`src/rtl/fetch_unit.sv`:
```
// RV32 instruction fetch stage: holds the PC, fetches one word at a time over a
// request/response handshake and computes the next PC when the held instruction retires.
module fetch_unit #(
    parameter logic [31:0] RESET_PC = 32'h0000_0000
) (
    input  logic        clk,
    input  logic        rst_n,
    output logic        imem_req,
    output logic [31:0] imem_addr,
    input  logic        imem_rvalid,
    input  logic [31:0] imem_rdata,
    output logic [31:0] instr,
    output logic        instr_valid,
    output logic [31:0] pc_out,
    output logic [31:0] pc_plus4,
    input  logic        retire,
    input  logic        br_taken,
    input  logic        jal,
    input  logic        jalr,
    input  logic [31:0] imm,
    input  logic [31:0] rs1_val,
    output logic        fetch_fault
);

    typedef enum logic [1:0] {
        StIdle  = 2'd0,
        StFetch = 2'd1,
        StHold  = 2'd2,
        StFault = 2'd3
    } state_e;

    localparam logic [31:0] NOP = 32'h0000_0013;

    state_e      state_d, state_q;
    logic [31:0] pc_d, pc_q;
    logic [31:0] instr_d, instr_q;
    logic        valid_d, valid_q;
    logic        fault_d, fault_q;
    logic [31:0] next_pc;

    // Redirect priority: jalr > jal > br_taken > sequential.
    always_comb begin
        if (jalr) begin
            next_pc = (rs1_val + imm) & 32'hFFFF_FFFE;
        end else if (jal || br_taken) begin
            next_pc = pc_q + imm;
        end else begin
            next_pc = pc_q + 32'd4;
        end
    end

    always_comb begin
        state_d = state_q;
        pc_d    = pc_q;
        instr_d = instr_q;
        valid_d = valid_q;
        fault_d = fault_q;
        unique case (state_q)
            StIdle: begin
                state_d = StFetch;
            end
            StFetch: begin
                if (imem_rvalid) begin
                    instr_d = imem_rdata;
                    valid_d = 1'b1;
                    state_d = StHold;
                end
            end
            StHold: begin
                if (retire) begin
                    valid_d = 1'b0;
                    if (next_pc[1:0] == 2'b00) begin
                        pc_d    = next_pc;
                        state_d = StFetch;
                    end else begin
                        fault_d = 1'b1;
                        state_d = StFault;
                    end
                end
            end
            StFault: begin
                state_d = StFault;
            end
            default: begin
                state_d = StIdle;
            end
        endcase
    end

    always_ff @(posedge clk) begin
        if (!rst_n) begin
            state_q <= StIdle;
            pc_q    <= RESET_PC;
            instr_q <= NOP;
            valid_q <= 1'b0;
            fault_q <= 1'b0;
        end else begin
            state_q <= state_d;
            pc_q    <= pc_d;
            instr_q <= instr_d;
            valid_q <= valid_d;
            fault_q <= fault_d;
        end
    end

    assign imem_req    = (state_q == StFetch);
    assign imem_addr   = pc_q;
    assign instr       = instr_q;
    assign instr_valid = valid_q;
    assign pc_out      = pc_q;
    assign pc_plus4    = pc_q + 32'd4;
    assign fetch_fault = fault_q;

endmodule

```
`config.mk`:
```
export PLATFORM = ihp-sg13g2
export DESIGN_NAME = fetch_unit
export DESIGN_NICKNAME = d
export VERILOG_FILES = /design/src/rtl/fetch_unit.sv
export SDC_FILE = /design/constraint.sdc
export NUM_CORES = 1
export LEC_CHECK = 0
export BUFFER_PORTS_ARGS = -buffer_cell sg13g2_buf_4
export CAP_MARGIN = 10
export CORE_MARGIN = 25
export CORE_UTILIZATION = 45
export CTS_CLUSTER_SIZE = 4
export DETAILED_ROUTE_END_ITERATION = 10
export GPL_ROUTABILITY_DRIVEN = 0
export GPL_TIMING_DRIVEN = 0
export MAX_ROUTING_LAYER = Metal4
export PLACE_DENSITY = 0.76
export SYNTH_ARGS = -nofsm -noshare
export SYNTH_HDL_FRONTEND = slang
export SYNTH_SLANG_ARGS = --single-unit
export TNS_END_PERCENT = 5
```
`constraint.sdc`:
```
create_clock -name clk -period 3.51 [get_ports clk]
set_input_delay 0.702 -clock clk [delete_from_list [all_inputs] [get_ports clk]]
set_output_delay 0.702 -clock clk [all_outputs]
set_load 0.03 [all_outputs]
```
[After elaboration in Yosys (flattened, before gate mapping)]
Cells that the tools add are included.
Storage, ports and cells
  input port bits: 103
  word-level logic and storage cells: 32
  output and inout port bits: 131
  register bits: 68
Operators by class
  $add $sub $neg: 3
  reduce and logical (&&, ||, !) cells: 9
  bitwise operators: 1
  muxes and demuxes: 9
  equal/unequal tests: 5
Operator list (count)
  $add 32x32->32: 2
  $mux 32: 2
  $add 32x3->32 const B: 1
  $reduce_and 3->1: 3
  $pmux 2 s4: 1
  $mux 2: 3
  $eq 2x2->1 const B: 2
  $logic_not 2->1: 2
  $reduce_and 2->1: 2
  $eq 2x1->1 const B: 1
  $mux 1: 2
  $ne 2x1->1 const B: 1
  $ne 2x2->1 const B: 1
  $pmux 1 s2: 1
  $reduce_bool 2->1: 1
  $logic_or 1x1->1: 1
  $not 1->1: 1

[Depth between registers and ports, before layout]
Gate-level depths: netlist of run 1.
  depth after elaboration: 7
  mapped depth: 16
  gate-level depth less buffers: 12

[Worst setup path after synthesis of run 1]
OpenSTA, ideal clock, no wires.
  kind: register to output
  from: reg pc_q[4] (netlist: imem_addr[4])
  to: out pc_plus4[31]
  slack: 0.747 ns
  cell stages (with the launch flop): 12
  arrival: 2.061 ns
  cell sequence: dfrbpq_1 -> buf_16 -> nand4_1 -> nor4_2 -> nand4_1 -> or2_1 -> buf_4 -> nor3_2 -> and3_1 -> buf_8 -> nand4_1 -> xnor2_1
On the way
  longest elaborated chain between the ends: 1
Ends and longest elaborated chain
  start, declared: line 35  | logic [31:0] pc_d, pc_q;
  start signal, assigned: line 99  | pc_q <= pc_d;
  $add 32x3->32: line 111  | assign pc_plus4 = pc_q + 32'd4;
  end, declared: line 15  | output logic [31:0] pc_plus4,
No other way between the ends.

[Worst setup path after layout of run 1]
  from: reg pc_q[2] (netlist: imem_addr[2])
  to: out pc_plus4[30]
The elaborated chain is that of the path after synthesis.

==> metrics.md, run 1 <==
| Metric | Value |
|---|---|
| Core ar. | 31,900 µm² |
| Number of global-route vias before repair | 9,173 |
| CP cell instances | buf_16 > buf_1 > nand4_1 > nor4_2 > buf_2 > and2_1 > buf_2 > nand3_1 > or2_1 > nor4_2 > and2_1 > nand4_1 > xnor2_1 > buf_4 |
| Drc violations | 0 |
| DR top layer | Metal4 |
| Initial antenna violation count | 0 |
| # IOs | roughly 230 |
| Drt total wl | 43.4 mm |
| CP Data Required Time | 2810 ps |
| Clock Tree Root | buf_8 |
| Routed wl Metal4 | 1.95 mm |
| Clk_skew | 7.10 ps |
| Hold_sp | fetch_fault |
| Post-synthesis cell area | ~15,000 µm² |
| Reg2reg end | imem_addr[22] |
| WS Path Type | reg -> out |
| Hold endpoint | fetch_fault |
| Wire per inst | 28.0 µm |
| Slew HR | 83.9% |
| Status | finished with violations |
| Vias | 9,250 |
| Pins over their fanout limit | 1 |
| Tapcells | 0 |
| Worst vdd ir | between 5000 and 6000 µV |
| Synth cell types | 39 |
| Worst slack at placement | 96.8 ps |
| Chip Height | between 200 and 250 µm |
| Vias per Instance | between 5 and 6 |
| HP Class | reg -> reg |
| Highest net fanout along the worst path | 8 |
| Unrepaired setup endpoints after global routing | false |
| Max-slew violation count | 0 |
| Commonest non-fill, non-tap cell in the layout | buf_4 |
| Top cell type's share of synthesized area | 22.8% |
| Die width | 230 µm |
| Clock buffer depth | 2 |
| Post-Synthesis Cells | roughly 1,200 |
| FF+latch count, synth | 68 |
| CTS clk-pin slew, worst paths | about 30 ps |
| N_diodes | 0 |
| Crit path DAT | 2630 ps |
| CP Launch Type | flop |
| Die ar. | 53,000 µm² |
| Fmax | roughly 0.30 GHz |
| Fill count | 1,794 |
| Hold Crit Depth | 2 |
| Metal3 routed WL | 20.5 mm |
| Multi-input gate area in the final layout | approximately 9400 µm² |
| CTS Sinks | between 60 and 70 |
| Final period util | 94.9% |
| Synth top area cells | dfrbpq_1 (23%), xnor2_1 (9.2%), nor2_1 (6.5%) |
| CTS H-tree lvls | 4 |
| TritonCTS buffer count | 17 |
| DRT Metal2 WL | between 20 and 25 mm |
| Crit end category | primary output |
| PD cells | 140 nW/µm² |
| P&R area growth vs syn | 32.1% |
| Max Cap Viol | 0 |
| Largest net degree at the start of global routing | 17 |
| Register area share after synthesis | a little under a quarter |
| Worst-margin pin slew | 403 ps |
| Clock Latency Late Sink | 300 ps |
| Pre-Repair DR Iteration Count | 5 |
| Reg2Reg Depth | 14 |
| CTS tree | done |
| Period minus WS final | ~3300 ps |
| Starting Density | 45.8% |
| RR Startpoint | imem_addr[12] |
| Share of cells above drive strength 1 | 17.8% |
| First-pass GRT wire length | roughly 64 mm |
| Sequential cell area | 3330 µm² |
| Crit-path max cell delay | ~240 ps |
| Final worst-path setup slack | 180 ps |
| Total track usage | 14.7% |
| Synth area leader | dfrbpq_1 |
| Pleak | 923 nW |
| FP Rows | between 40 and 50 |
| Final Hold Viols | 0 |
| # port buffers | around 190 |
| TNS Setup | 0 ps |
| Routed Antenna Nets | 0 |
| Syn Area/Cell | 12.4 µm² |
| Crit-path slowest cell | dfrbpq_2 |
| Final HPWL DP | 36.2 mm |
| Initial DRC count | between 600 and 700 |
| Most frequent cells in the layout | buf_4 (209), buf_1 (184), nor2_1 (131), o21ai_1 (104), a21oi_1 (95) |
| FF-to-FF setup slack | 830 ps |
| Failing checks | fanout limit |
| Final setup viols | 0 |
| Grt total ovfl | 0 |
| Nets@finish | 1,642 |
| Syn. warnings | 1 |
==> synth_stat cells, drive strengths merged <==
library cell and instances:
buf 160, nor2 132, o21ai 104, a21oi 97
xnor2 93, nand2 90, dfrbpq 68, and2 54
inv 44, mux2 38, nand3 37, nor3 36
a22oi 31, xor2 31, a221oi 30, a21o 29
or2 23, nand2b 17, nand4 17, nor2b 16
nor4 15, and3 7, or4 5, nand3b 3
or3 3, and4 2, tiehi 1
==> sequential cells by signal (all words and copies together) (netlist names) <==
register     cells
instr           32
imem_addr       32
instr_valid      1
fetch_fault      1
state_q          2
==> how the worst max path moves through the flow <==
stage / from / endpoint / slack [ps] / cells after the start
finish: imem_addr[2] / pc_plus4[30] / 180 / 14
detailed placement: imem_addr[2] / pc_plus4[31] / 100 / 13
floorplan: imem_addr[4] / pc_plus4[31] / 750 / 11
CTS: imem_addr[2] / pc_plus4[30] / 50 / 14
global placement: imm[2] / imem_addr[31] / 320 / 15
global route: imem_addr[2] / pc_plus4[30] / 40 / 14
==> cell families after synthesis <==
group / after synthesis / share of synthesized area (%)
buf+inv: 204 / 13.0
simple gates: 457 / 26.8
compound gates: 291 / 20.3
xor+xnor: 124 / 12.3
other cells: 1 / 0.0496
mux: 38 / 4.73
flops: 68 / 22.8
==> report_power, final <==
group / total, mW / switching (mW) / internal (mW)
clock: 1.00 / 0.311 / 0.692
combinational: 0.603 / 0.338 / 0.265
sequential: 1.09 / 0.0122 / 1.08
==> critical path: cells and delay by family (launching register included) <==
family | cells | cell delay, ps
xor+xnor | 1 | 180
buf+inv | 5 | 680
flops | 1 | 240
simple gates | 8 | 1230
==> per-layer routing <==
| layer | vias to the layer above | GRT usage, % |
|---|---|---|
| Metal5 | - | - |
| Metal4 | 0 | 0.242 |
| Metal3 | 339 | 17.9 |
| Metal2 | 4232 | 25.2 |
| Metal1 | 4679 | - |
==> cell type report <==
class | instances | share of cell area [%]
multi-input cells | 910 | 48.7
repair buffers | 270 | 17.4
flip-flops and latches | 68 | 17.3
plain buffers | 160 | 8.57
clock buffers | 17 | 3.88
tie cells | 68 | 2.56
inverters | 44 | 1.25
clock inverters | 12 | 0.338
==> stage by stage <==
step	power (mW)	cell area (µm²)	util [%]	hold slack, ps	std cells
floorplan	1.49	15100	-	353	1250
global placement	1.67	17900	56.2	280	1444
detailed placement	1.70	18400	57.8	285	1513
CTS	2.71	19300	60.4	293	1546
global route	2.80	19300	60.6	307	1549
finish	2.70	19300	60.6	288	1549
==> what timing repair did <==
item,CTS,global route
hold endpoints to repair,0,0
pin swaps,3,2
setup endpoints to repair,4,2
hold buffers,0,0
setup buffers,4,3
gates resized for setup,0,3
No activity file was read; power rests on OpenSTA's default activity.
==> inputs of run 2 (changes only) <==
==> constraint.sdc (replaced) <==
create_clock -name clk -period 4.3 [get_ports clk]
set_input_delay 0.86 -clock clk [delete_from_list [all_inputs] [get_ports clk]]
set_output_delay 0.86 -clock clk [all_outputs]
set_load 0.03 [all_outputs]
==> run 2 against run 1 <==
  * The flow still finishes with violations (fanout limit)
  * Power down 18%
  * Sequential cell count unchanged
  * Worst setup slack better by 140 ps
  * Via count down 0.63%
  * Critical path depth down 1
  * Utilization down 0.23 points
  * Hold slack about the same
  * Final cell count down 0.45%
  * Clock skew about the same
  * Cell area down 0.38%
  * Die area unchanged
  * Critical path type unchanged
  * Highest routed layer unchanged
==> metrics.md, run 2 (synthesis results as in run 1) <==
| Metric | Value |
|---|---|
| CTS tree | done (unchanged) |
| Clock Latency Late Sink | 300 ps (about the same) |
| # port buffers | 194 (unchanged) |
| Initial DRC count | 593 (was 643) |
| Number of global-route vias before repair | 9,154 (was 9,173) |
| FP Rows | 47 (unchanged) |
| Final period util | between 90 and 100% |
| Unrepaired setup endpoints after global routing | false (unchanged) |
| Vias per Instance | 5.96 (was 5.97) |
| Post-CTS Resized | 0 (unchanged) |
| Max-slew violation count | 0 (unchanged) |
| TritonCTS buffer count | 17 (unchanged) |
| Drc violations | 0 (unchanged) |
| TNS Setup | 0 ps (unchanged) |
| # IOs | 234 (unchanged) |
| PD cells | 115 nW/µm² (was 140 nW/µm²) |
| Highest net fanout along the worst path | 8 (unchanged) |
| Combinational Power Share | 22.3% (about the same) |
| Post-CTS setup buffers | 0 (was 4) |
| N_diodes | 0 (unchanged) |
| Largest net degree at the start of global routing | 17 (unchanged) |
| Die ar. | 53,000 µm² (unchanged) |
| HP Class | reg -> reg (unchanged) |
| Tapcells | 0 (unchanged) |
| First-pass GRT wire length | 63.8 mm (was 63.9 mm) |
| Grt total ovfl | 0 (unchanged) |
| Sequential power share | 40.5% (about the same) |
| P&R area growth vs syn | 31.6% (was 32.1%) |
| Failing checks | fanout limit (unchanged) |
| Clock power frac | 37.1% (about the same) |
| WS Path Type | reg -> out (unchanged) |
| Starting Density | 45.8% (unchanged) |
| Slew HR | 81.3% (was 83.9%) |
| Chip Height | 230 µm (unchanged) |
| Final Hold Viols | 0 (unchanged) |
| Period minus WS final | 3980 ps |
| Drt total wl | 43.3 mm (was 43.4 mm) |
| Initial antenna violation count | 0 (unchanged) |
| CTS Hold Buffers Added | 0 (unchanged) |
| Worst vdd ir | 4390 µV (was 5150 µV) |
| Fmax | ~0.25 GHz |
| Vias | 9,192 (was 9,250) |
| Max Cap Viol | 0 (unchanged) |
| CP Data Required Time | 3440 ps (was 2810 ps) |
| Pins over their fanout limit | 1 (unchanged) |
| Clock Tree Root | buf_8 (unchanged) |
| Post-layout util | 60.3% (was 60.6%) |
| CTS H-tree lvls | 4 (unchanged) |
| Wire per inst | 28.1 µm (was 28.0 µm) |
| Worst-margin pin slew | 469 ps (was 403 ps) |
| Core ar. | 31,900 µm² (unchanged) |
| Switching Share | 24.5% (about the same) |
| Pleak | 927 nW (was 923 nW) |
| Clock buffer depth | 2 (unchanged) |
| CP Launch Type | flop (unchanged) |
| Clk_skew | 7.19 ps (was 7.10 ps) |
| Most frequent cells in the layout | buf_4 (209), buf_1 (178), nor2_1 (131), o21ai_1 (104), a21oi_1 (95) (was buf_4 (209), buf_1 (184), nor2_1 (131), o21ai_1 (104), a21oi_1 (95)) |
| Int Power | 1.66 mW (was 2.04 mW) |
| Commonest non-fill, non-tap cell in the layout | buf_4 (unchanged) |
| Status | finished with violations (unchanged) |
| Total track usage | 14.7% (about the same) |
| Nets@finish | 1,635 (was 1,642) |
| NetSw | 0.539 mW (was 0.661 mW) |
| Final HPWL DP | 36.2 mm (unchanged) |
| CTS clk-pin slew, worst paths | 30 ps (about the same) |
| Crit path DAT | 3120 ps (was 2630 ps) |
| Crit end category | primary output (unchanged) |
| CTS Sinks | 68 (unchanged) |
| Routed Antenna Nets | 0 (unchanged) |
| Pre-Repair DR Iteration Count | 4 (was 5) |
| Die width | 230 µm (unchanged) |
| Share of cells above drive strength 1 | 17.6% (was 17.8%) |
| Final setup viols | 0 (unchanged) |
[run 2: changes by cell type in the layout (fill, tap and decap cells not counted)]
cell / change
buf_1: -6
buf_2: -1
dfrbpq_1: +1
dfrbpq_2: -1
nor3_1: +1
nor3_2: -1
nor4_1: +1
nor4_2: -1
[run 2: area by class of cell]
type                    instances  area [µm²]
plain buffers                 160        1650
repair buffers                263        3320
multi-input cells             910        9390
clock inverters                12        65.3
clock buffers                  17         749
tie cells                      68         494
fillers                      1795       12700
flip-flops and latches         68        3330
inverters                      44         241
[run 2: layer usage]
metal / global-route usage (%) / vias up / wire length (µm)
Metal1: - / 4668 / -
Metal2: 25.1 / 4202 / 20900
Metal3: 17.9 / 322 / 20500
Metal4: 0.259 / 0 / 1950
Metal5: - / - / 0
[run 2: final timing paths]
| check | startpoint | slack, ps | cells after the start | to |
|---|---|---|---|---|
| worst max-delay path | imem_addr[2] | 320 | 13 | pc_plus4[31] |
| worst min-delay path | fetch_fault | 290 | 2 | fetch_fault |
| worst max register to register | imem_addr[2] | 1290 | 15 | imem_addr[29] |
| worst min register to register | fetch_fault | 290 | 2 | fetch_fault |
[run 2: worst max-delay path: stages, from the launching register on]
cell      delay, ps
dfrbpq_1        290
buf_16          130
buf_1           160
nand4_1         260
nor4_2          440
nand4_1         390
or2_1           180
buf_4            90
nor3_2          130
and3_1          180
buf_8            90
nand4_1         190
xnor2_1         160
buf_4           160
[run 2: per-stage QoR]
| step | hold WS, ps | cells | power (mW) | setup WS [ps] | cell area, µm² |
|---|---|---|---|---|---|
| floorplan | 353 | 1250 | 1.22 | 1380 | 15100 |
| global placement | 280 | 1444 | 1.37 | 947 | 17900 |
| detailed placement | 285 | 1513 | 1.39 | 729 | 18400 |
| CTS | 293 | 1542 | 2.21 | 401 | 19200 |
| global route | 307 | 1542 | 2.29 | 162 | 19200 |
| finish | 288 | 1542 | 2.21 | 320 | 19200 |
[run 2: power by group through the flow]
| stage | Clock, mW | Sequential [mW] | Combinational [mW] |
|---|---|---|---|
| 4_1_cts | 0.829 | 0.894 | 0.489 |
| 5_1_grt | 0.857 | 0.895 | 0.537 |
| 3_3_place_gp | 0 | 0.900 | 0.465 |
| 3_5_place_dp | 0 | 0.901 | 0.486 |
| 2_1_floorplan | 0 | 0.919 | 0.298 |
| 6_report | 0.819 | 0.894 | 0.493 |
==> inputs of run 3 (changes only) <==
--- a/config.mk
+++ b/config.mk
@@ -5,16 +5,17 @@
 export SDC_FILE = /design/constraint.sdc
 export NUM_CORES = 1
 export LEC_CHECK = 0
-export BUFFER_PORTS_ARGS = -buffer_cell sg13g2_buf_4
 export CAP_MARGIN = 10
 export CORE_MARGIN = 25
 export CORE_UTILIZATION = 45
 export CTS_CLUSTER_SIZE = 4
 export DETAILED_ROUTE_END_ITERATION = 10
+export DONT_BUFFER_PORTS = 1
 export GPL_ROUTABILITY_DRIVEN = 0
 export GPL_TIMING_DRIVEN = 0
 export MAX_ROUTING_LAYER = Metal4
-export PLACE_DENSITY = 0.76
+export PLACE_DENSITY = 0.68
+export RECOVER_POWER = 100
 export SYNTH_ARGS = -nofsm -noshare
 export SYNTH_HDL_FRONTEND = slang
 export SYNTH_SLANG_ARGS = --single-unit
==> run 3 against run 2 <==
  * The run still ends with fanout limit unresolved
  * Cell area fell by 15%
  * Die area unchanged
  * Clock skew grew 11 ps
  * Power shrank 3.7%
  * Count of clock-buffer cells in the layout is the same
  * Critical path depth down 1
  * Via count shrank 7.1%
  * Fmax is 1.2% lower
  * Register-to-register slack lost 90 ps
  * Critical path type unchanged
  * Largest power group unchanged
==> metrics.md, run 3 (synthesis results as in run 1) <==
| Metric | Value |
|---|---|
| HP Class | reg -> reg (unchanged) |
| CP Launch Type | flop (unchanged) |
| RR Startpoint | imem_addr[2] (unchanged) |
| Crit-path max cell delay | 380 ps (was 440 ps) |
| Total track usage | 14.0% (was 14.7%) |
| CTS H-tree lvls | 4 (unchanged) |
| TritonCTS buffer count | 17 (unchanged) |
| Most frequent cells in the layout | buf_1 (188), nor2_1 (131), o21ai_1 (104), a21oi_1 (96), xnor2_1 (93) (was buf_4 (209), buf_1 (178), nor2_1 (131), o21ai_1 (104), a21oi_1 (95)) |
| CP cell instances | buf_16 > buf_1 > nand4_1 > nor4_2 > nand4_1 > or2_1 > buf_1 > nor3_2 > and3_1 > buf_8 > nand4_1 > xnor2_1 (was buf_16 > buf_1 > nand4_1 > nor4_2 > nand4_1 > or2_1 > buf_4 > nor3_2 > and3_1 > buf_8 > nand4_1 > xnor2_1 > buf_4) |
| Slew HR | 81.9% (was 81.3%) |
| Routed Antenna Nets | 0 (unchanged) |
| Die width | 230 µm (unchanged) |
| WP depth | 12 (was 13) |
| TNS Setup | 0 ps (unchanged) |
| Clock buffer depth | 2 (unchanged) |
| Pre-Repair DR Iteration Count | 5 (was 4) |
| Number of global-route vias before repair | 8,328 (was 9,154) |
| PD cells | 130 nW/µm² (was 115 nW/µm²) |
| Post-CTS Resized | 0 (unchanged) |
| Delay-heaviest family, CP | simple AND/OR/NAND/NOR gates (unchanged) |
| Starting Density | 45.8% (unchanged) |
| Worst-margin pin slew | 453 ps (was 469 ps) |
| Unrepaired setup endpoints after global routing | false (unchanged) |
| Grt total ovfl | 0 (unchanged) |
| Hold Crit Depth | 2 (unchanged) |
| Vias | 8,537 (was 9,192) |
| FF-to-FF setup slack | 1200 ps (was 1290 ps) |
| Period minus WS final | 4030 ps (was 3980 ps) |
| Clock power frac | 38.4% (was 37.1%) |
| Nets@finish | 1,441 (was 1,635) |
| Wire per inst | 30.5 µm (was 28.1 µm) |
| Pleak | 1040 nW (was 927 nW) |
| CTS tree | done (unchanged) |
| Drc violations | 0 (unchanged) |
| FP Rows | 47 (unchanged) |
| Tapcells | 0 (unchanged) |
| Initial DRC count | 615 (was 593) |
| Most frequent CP cell | nand4_1 (unchanged) |
| Max Cap Viol | 0 (unchanged) |
| Crit-path slowest cell | nor4_2 (unchanged) |
| # IOs | 234 (unchanged) |
| Initial antenna violation count | 0 (unchanged) |
| Final Hold Viols | 0 (unchanged) |
| Fmax | 0.248 GHz (was 0.251 GHz) |
| Int Power | 1.60 mW (was 1.66 mW) |
| Crit path DAT | 3170 ps (was 3120 ps) |
| N_diodes | 0 (unchanged) |
| NetSw | 0.518 mW (was 0.539 mW) |
| Max-slew violation count | 0 (unchanged) |
| Status | finished with violations (unchanged) |
| Clock Latency Late Sink | 310 ps (was 300 ps) |
| Highest net fanout along the worst path | 8 (unchanged) |
| Vias per Instance | 6.33 (was 5.96) |
| Worst vdd ir | 8590 µV (was 4390 µV) |
| Pins over their fanout limit | 1 (unchanged) |
| Core ar. | 31,900 µm² (unchanged) |
| CP Buf/Inv Count | 4 (was 5) |
| Final period util | 93.7% (was 92.6%) |
| Post-CTS setup buffers | 0 (unchanged) |
| Clock Tree Root | buf_8 (unchanged) |
| # port buffers | 0 (was 194) |
| Die ar. | 53,000 µm² (unchanged) |
| Hold_sp | fetch_fault (unchanged) |
| Final setup viols | 0 (unchanged) |
| CTS Hold Buffers Added | 0 (unchanged) |
| Crit path launch | imem_addr[2] (unchanged) |
| Fin cells | 1,348 (was 1,542) |
| Largest net degree at the start of global routing | 17 (unchanged) |
| CP Data Required Time | 3440 ps (about the same) |
| Failing checks | fanout limit (unchanged) |
| Clk_skew | 17.7 ps (was 7.19 ps) |
| Combinational Power Share | 18.4% (was 22.3%) |
| Commonest non-fill, non-tap cell in the layout | buf_1 (was buf_4) |
| Sequential power share | 43.2% (was 40.5%) |
| First-pass GRT wire length | 59.7 mm (was 63.8 mm) |
| P&R area growth vs syn | 11.9% (was 31.6%) |
| Placed insts | 1,319 (was 1,513) |
| Switching Share | 24.4% (was 24.5%) |
| Drt total wl | 41.1 mm (was 43.3 mm) |
| Crit end category | primary output (unchanged) |
| WS Path Type | reg -> out (unchanged) |
| Fill count | 1,963 (was 1,795) |
| CTS Sinks | 68 (unchanged) |
| Final HPWL DP | 34.5 mm (was 36.2 mm) |
| Share of cells above drive strength 1 | 4.82% (was 17.6%) |
| CTS clk-pin slew, worst paths | 30 ps (about the same) |
| Reg2Reg Depth | 14 (was 15) |
| Chip Height | 230 µm (unchanged) |
## run 3: cell types whose count changed in the layout (fill, tap and decap cells not counted), moves of 2 or more
cell / delta
buf_4: -195
buf_1: +10
buf_2: -7
buf_8: -2
## run 3: metal layers
metal	part of all wire, %	GRT usage [%]	wire length, µm	up-vias
Metal1	-	-	-	4284
Metal2	46	23.5	18800	3954
Metal5	0	-	0	-
Metal4	6.0	0.426	2450	0
Metal3	48	17.1	19900	299
## run 3: tightest hold or removal path: cells and delay by family (launching register included)
family	cells	cell delay, ps
AO/OA/AOI/OAI	1	80
flip-flops	1	270
AND/OR/NAND/NOR	1	40
## run 3: final cells by class
type / instances / area, µm² / area share [%]
tie: 68 / 494 / 3.02
inverter: 44 / 241 / 1.48
clock buffer: 17 / 749 / 4.58
clock inverter: 12 / 65.3 / 0.399
buffer: 160 / 1600 / 9.80
sequential: 68 / 3330 / 20.4
timing repair buffer: 69 / 501 / 3.06
multi-input combinational: 910 / 9370 / 57.3
## run 3: path summary, 6_finish.rpt
path | end
hold reg to reg | fetch_fault
setup / recovery | pc_plus4[31]
setup reg to reg | imem_addr[25]
hold / removal | fetch_fault
## run 3: stage by stage
step                      instance area [µm²]  worst slack [ps]  utilization (%)  hold slack, ps  total power [mW]
after floorplan                         15100              1380                -             353              1.22
after global placement                  15100               873             47.4             402              1.30
after detailed placement                15600               666             48.9             404              1.31
after CTS                               16400               325             51.5             403              2.14
after global routing                    16400              84.6             51.3             433              2.21
final                                   16400               273             51.3             416              2.12
## run 3: power by group through the flow
stage	Clock, mW	Combinational (mW)	Sequential, mW
floorplan	0	0.298	0.919
global placement	0	0.370	0.926
detailed placement	0	0.388	0.926
CTS	0.827	0.390	0.918
global route	0.857	0.431	0.920
finish	0.815	0.391	0.918
